<file path="config.mk">
export PLATFORM = asap7
export DESIGN_NAME = mult_seq
export DESIGN_NICKNAME = d
export VERILOG_FILES = /design/src/rtl/alu_pkg.sv /design/src/rtl/adder.sv /design/src/rtl/mult_seq.sv
export SDC_FILE = /design/constraint.sdc
export NUM_CORES = 1
export LEC_CHECK = 0
export ABC_AREA = 1
export BUFFER_PORTS_ARGS = -buffer_cell BUFx2_ASAP7_75t_R
export CORE_UTILIZATION = 35
export CORNER = TC
export CTS_CLUSTER_SIZE = 24
export DETAILED_ROUTE_END_ITERATION = 12
export REMOVE_ABC_BUFFERS = 1
export SETUP_SLACK_MARGIN = 15.0
export SYNTH_ARGS = -nofsm -noshare
export SYNTH_HDL_FRONTEND = slang
export SYNTH_SLANG_ARGS = --single-unit
</file>
<file path="constraint.sdc">
# times in ps, capacitances in fF
create_clock -name clk -period 1040 [get_ports clk]
set_input_delay 156 -clock clk [delete_from_list [all_inputs] [get_ports clk]]
set_output_delay 156 -clock clk [all_outputs]
set_load 1 [all_outputs]
</file>
<file path="src/rtl/alu_pkg.sv">
// Shared ALU/multiplier definitions: adder opcodes, multiplier FSM states, step count.
package alu_pkg;

  localparam logic [2:0] ALU_ADD = 3'b101;
  localparam logic [2:0] ALU_SUB = 3'b110;

  localparam int MULT_STEPS = 32;

  typedef enum logic [1:0] {
    IDLE = 2'd0,
    RUN  = 2'd1,
    DONE = 2'd2
  } mult_state_t;

endpackage

</file>
<file path="src/rtl/adder.sv">
// 32-bit carry-lookahead adder: 4-bit lookahead groups chained group to group.
module adder
  import alu_pkg::*;
(
  input  logic [31:0] a_i,
  input  logic [31:0] b_i,
  input  logic [2:0]  alu_op_i,
  input  logic        c0_i,
  output logic [31:0] r_o,
  output logic        c32_o
);

  // Returns the carries out of bits 0..3 of one 4-bit group.
  function automatic logic [3:0] cla4(input logic [3:0] g, input logic [3:0] p, input logic cin);
    logic [3:0] c;
    c[0] = g[0] | (p[0] & cin);
    c[1] = g[1] | (p[1] & g[0]) | (p[1] & p[0] & cin);
    c[2] = g[2] | (p[2] & g[1]) | (p[2] & p[1] & g[0]) | (p[2] & p[1] & p[0] & cin);
    c[3] = g[3] | (p[3] & g[2]) | (p[3] & p[2] & g[1]) | (p[3] & p[2] & p[1] & g[0])
         | (p[3] & p[2] & p[1] & p[0] & cin);
    return c;
  endfunction

  logic        sub;
  logic        cin;
  logic [31:0] b_eff;
  logic [31:0] g;
  logic [31:0] p;

  assign sub   = (alu_op_i == ALU_SUB);
  assign b_eff = sub ? ~b_i : b_i;
  assign cin   = c0_i | sub;
  assign g     = a_i & b_eff;
  assign p     = a_i ^ b_eff;

  genvar k;
  for (k = 0; k < 8; k++) begin : g_blk
    logic       blk_cin;
    logic [3:0] cy;
    if (k == 0) begin : g_first
      assign blk_cin = cin;
    end else begin : g_chain
      assign blk_cin = g_blk[k-1].cy[3];
    end
    assign cy           = cla4(g[4*k +: 4], p[4*k +: 4], blk_cin);
    assign r_o[4*k +: 4] = p[4*k +: 4] ^ {cy[2:0], blk_cin};
  end

  assign c32_o = g_blk[7].cy[3];

endmodule

</file>
<file path="src/rtl/mult_seq.sv">
// Sequential 32x32 unsigned shift-add multiplier driving the shared CLA adder.
// Optional early exit on exhausted multiplier bits: define MULT_SEQ_EARLY_EXIT_EN.
//
// state | meaning
// IDLE  | waiting for operands, in_ready high
// RUN   | one add/shift step per cycle, cnt = steps done
// DONE  | product held, out_valid high until out_ready
module mult_seq
  import alu_pkg::*;
(
  input  logic        clk,
  input  logic        rst_n,
  input  logic        in_valid,
  output logic        in_ready,
  input  logic [31:0] mcand,
  input  logic [31:0] mplier,
  output logic        out_valid,
  input  logic        out_ready,
  output logic [63:0] product
);

  mult_state_t state_q, state_d;
  logic [63:0] p_q, p_d;
  logic [31:0] mc_q, mc_d;
  logic [5:0]  cnt_q, cnt_d;

  logic [31:0] add_b;
  logic [31:0] add_r;
  logic        add_c32;
  logic        last_step;

  assign add_b = p_q[0] ? mc_q : 32'd0;

  adder u_adder (
    .a_i      (p_q[63:32]),
    .b_i      (add_b),
    .alu_op_i (ALU_ADD),
    .c0_i     (1'b0),
    .r_o      (add_r),
    .c32_o    (add_c32)
  );

  assign last_step = (cnt_q == 6'(MULT_STEPS - 1));

`ifdef MULT_SEQ_EARLY_EXIT_EN
  // Remaining multiplier bits sit in lo[31-cnt:0]; once zero, every further step is a plain shift.
  logic [31:0] pend_mask;
  logic        pend_zero;
  logic [5:0]  skip_sh;

  assign pend_mask = 32'hFFFF_FFFF >> cnt_q;
  assign pend_zero = ~|(p_q[31:0] & pend_mask);
  assign skip_sh   = 6'(MULT_STEPS) - cnt_q;
`endif

  always_comb begin
    state_d = state_q;
    p_d     = p_q;
    mc_d    = mc_q;
    cnt_d   = cnt_q;
    unique case (state_q)
      IDLE: begin
        if (in_valid) begin
          mc_d    = mcand;
          p_d     = {32'd0, mplier};
          cnt_d   = 6'd0;
          state_d = RUN;
        end
      end
      RUN: begin
`ifdef MULT_SEQ_EARLY_EXIT_EN
        if (pend_zero) begin
          p_d     = p_q >> skip_sh;
          cnt_d   = cnt_q + 6'd1;
          state_d = DONE;
        end else
`endif
        begin
          // 65-bit {c32, sum, lo} shifted right by one; c32 lands in P[63].
          p_d   = {add_c32, add_r, p_q[31:1]};
          cnt_d = cnt_q + 6'd1;
          if (last_step) begin
            state_d = DONE;
          end
        end
      end
      DONE: begin
        if (out_ready) begin
          state_d = IDLE;
        end
      end
      default: state_d = IDLE;
    endcase
  end

  always_ff @(posedge clk or negedge rst_n) begin
    if (!rst_n) begin
      state_q <= IDLE;
      p_q     <= 64'd0;
      mc_q    <= 32'd0;
      cnt_q   <= 6'd0;
    end else begin
      state_q <= state_d;
      p_q     <= p_d;
      mc_q    <= mc_d;
      cnt_q   <= cnt_d;
    end
  end

  assign in_ready  = (state_q == IDLE);
  assign out_valid = (state_q == DONE);
  assign product   = p_q;

endmodule
</file>
==> impl_metrics.yaml <==
timing:
  whs_ps: 55.0
  finalCritPeriodShare_pct: 52.6
  setup_violations: 0
  tightest_slew_ps: 233
  min_period_ps: 547
  finalClockSkew_ps: 4.88
  fin_ws_ps: 493
  rsz0062_at_grt: "no"
  fmax_mhz: 1830
  max_slew_margin_pct: 27.3
  fin_setup_tns_ps: 0
  slew_violations: 0
  hold_viol_final: 0
synth:
  yosys_register_bits: 104
  synthArstFlopShare_pct: 100
  synth_adder_area_share_pct: 4.25
  synth_xor_area_share_pct: 3.89
  synth_area_per_cell_um2: 0.136
  synth_top_area_share_pct: 43.2
  synth-simple-area-share_pct: 15.3
  synth.cell_area_um2: 91.2
  synthFlopType: "DFFASRHQNx1"
  synth_comb_area_leader: "compound AO/OA/AOI/OAI gates"
  synth_compound_area_share_pct: 24.1
  yosys_warnings: 1
  ys_types: 33
  synthCells: 669
  seq_area_frac_synth_pct: 43.2
  yosysTopAreaCell: "DFFASRHQNx1"
  synthTopCellsByArea: "DFFASRHQNx1 (43%), AO21x1 (11%), NOR2x1 (6.1%)"
global_route:
  grt_pass1_wl_mm: 3.18
  grt_max_degree: 68
  first_global_vias: 6319
  grt_overflow: 0
  track_usage_pct: 7.58
critical_path:
  cp_cell_sequence: "BUFx3, OR3x1, FAx1, OAI21x1, AOI21x1, OAI21x1, NOR2x1, OAI21x1, AOI21x1, OAI21x1, NAND2x1, INVx1, FAx1, INVx1, FAx1, FAx1, XNOR2x2, AO32x1"
  crit_path_start_kind: "register"
  cp_max_fo: 29
  slowest_stage: "DFFASRHQNx1"
  critical_path.max_stage_delay_ps: 68
  worstSetupEndpointType: "register"
  arrival_ps: 596
  required_ps: 1090
  worst-path-buf-inv: 3
  critPathKind: "reg2reg"
  crit_family: "compound AO/OA/AOI/OAI gates"
clocking:
  cts_made_buffers: 9
  cts_root_buf: "BUFx4"
  clock_sinks: 104
  clkTransAtPathRegs_ps: 28
  cts_setup_buffers: 0
  htreeDepth: 3
  postCtsHoldBufs: 0
  worstSkewPairLatency_ps: 67
  cts_buffer_depth: 2
  cts_tree: "built"
  post_cts_resized: 0
job:
  drv_cap: 0
detailed_routing:
  firstDrtPassIters: 4
  routed_wl_mm: 2.00
  drc_errors: 0
  drtAntennaViolNets: 0
  drtIter0Drc: 144
  num_vias: 6643
  vias_per_cell: 6.61
  drt-wirelength-per-cell_um: 1.99
power_and_ir_drop:
  leakagePower_uw: 0.0662
  p_comb_share_pct: 62.7
  p_sw_uw: 346
  switching_share_pct: 40.2
  p_int_uw: 514
  peakVddDrop_v: 0.00200
  clkPwrFrac_pct: 7.5
  powerDensity_nw_per_um2: 8000
  p_seq_share_pct: 29.8
final_layout:
  postLayoutCoreUtil_pct: 42.0
  layout_commonest_cell: "BUFx2"
  final_cell_mix: "BUFx2 (135), INVx1 (114), AO21x1 (114)"
  antennaDiodeCount: 0
  syn2layout_area_growth_pct: 18.0
  drive_gt1_share_pct: 28.5
  seq_area_um2: 39.4
  multiInputGateArea_um2: 43.3
  fin_nets: 969
  fill_cells: 1381
hold_path:
  hold_class: "reg2reg"
floorplanning:
  num_rows: 59
  dieArea_um2: 329
  die_x_um: 18.1
  start_util_pct: 35.6
  die_y_um: 18.1
  io_pins: 134
  core_region_area_um2: 256
status:
  status: "finished, final reports clean"
placed_design:
  preCtsSetupSlack_ps: 489
  dp_hpwl_mm: 1.37
  port-buffer-count: 133
  gp_congestion: 0.543
[power by group through the flow]
stage / Sequential [µW] / Clock [µW] / Combinational, µW
6_report: 256 / 65.0 / 539
3_3_place_gp: 261 / 0 / 538
2_1_floorplan: 261 / 0 / 443
5_1_grt: 260 / 70.0 / 571
3_5_place_dp: 261 / 0 / 542
4_1_cts: 257 / 66.5 / 543
[synthesized netlist by cell type (17+ instances only)]
master / n
OA21x2: 41
AO32x1: 27
NAND2x1: 24
NOR2x1: 64
AND2x2: 23
FAx1: 19
OAI21x1: 17
INVx1: 116
DFFASRHQNx1: 104
AO21x1: 114
BUFx2: 33
XOR2x2: 17
[through the flow]
stage                     power [µW]  std cells  area (µm²)
final                            860       1005         108
after floorplan                  704        734        92.4
after global routing             901       1005         108
after detailed placement         802        989         106
after global placement           798        989         106
after CTS                        866       1005         108
[metal layers]
metal | vias up | GRT usage (%) | wire length (µm)
M7 | - | 0 | 0
M6 | 0 | 0 | 0
M5 | 0 | 2.61 | 97
M4 | 100 | 2.12 | 151
M3 | 353 | 14.8 | 962
M2 | 3735 | 17.8 | 788
M1 | 2455 | - | -
[path summary, 6_finish.rpt]
kind | endpoint | slack [ps] | depth (start not counted) | startpoint
max | product[54] | 493 | 18 | product[0]
min | product[59] | 55 | 1 | product[59]
max reg2reg | product[54] | 493 | 18 | product[0]
min reg2reg | product[59] | 55 | 1 | product[59]
max in group asynchronous | product[51] | 782 | 2 | rst_n
min in group asynchronous | product[16] | 94 | 1 | rst_n
[logic make-up after synthesis]
family | count (synthesis)
DFF | 104
buffers and inverters | 155
other | 1
AOI/OAI and AO/OA | 218
adders and majority gates | 19
xor gates and xnor gates | 22
and+or+nand+nor | 150
[registers in the layout, summed over array words and instances, names as in the netlist]
name / count
mc_q: 32
product: 64
state_q: 2
cnt_q: 6
[area by class of cell]
type,count,area share (%)
multi-input combinational,409,40.3
sequential,104,36.6
timing repair buffer,137,9.35
inverter,117,4.80
tie,104,4.23
tap,118,3.20
clock buffer,14,1.38
clock inverter,2,0.149
No activity file was read; power rests on OpenSTA's default activity.
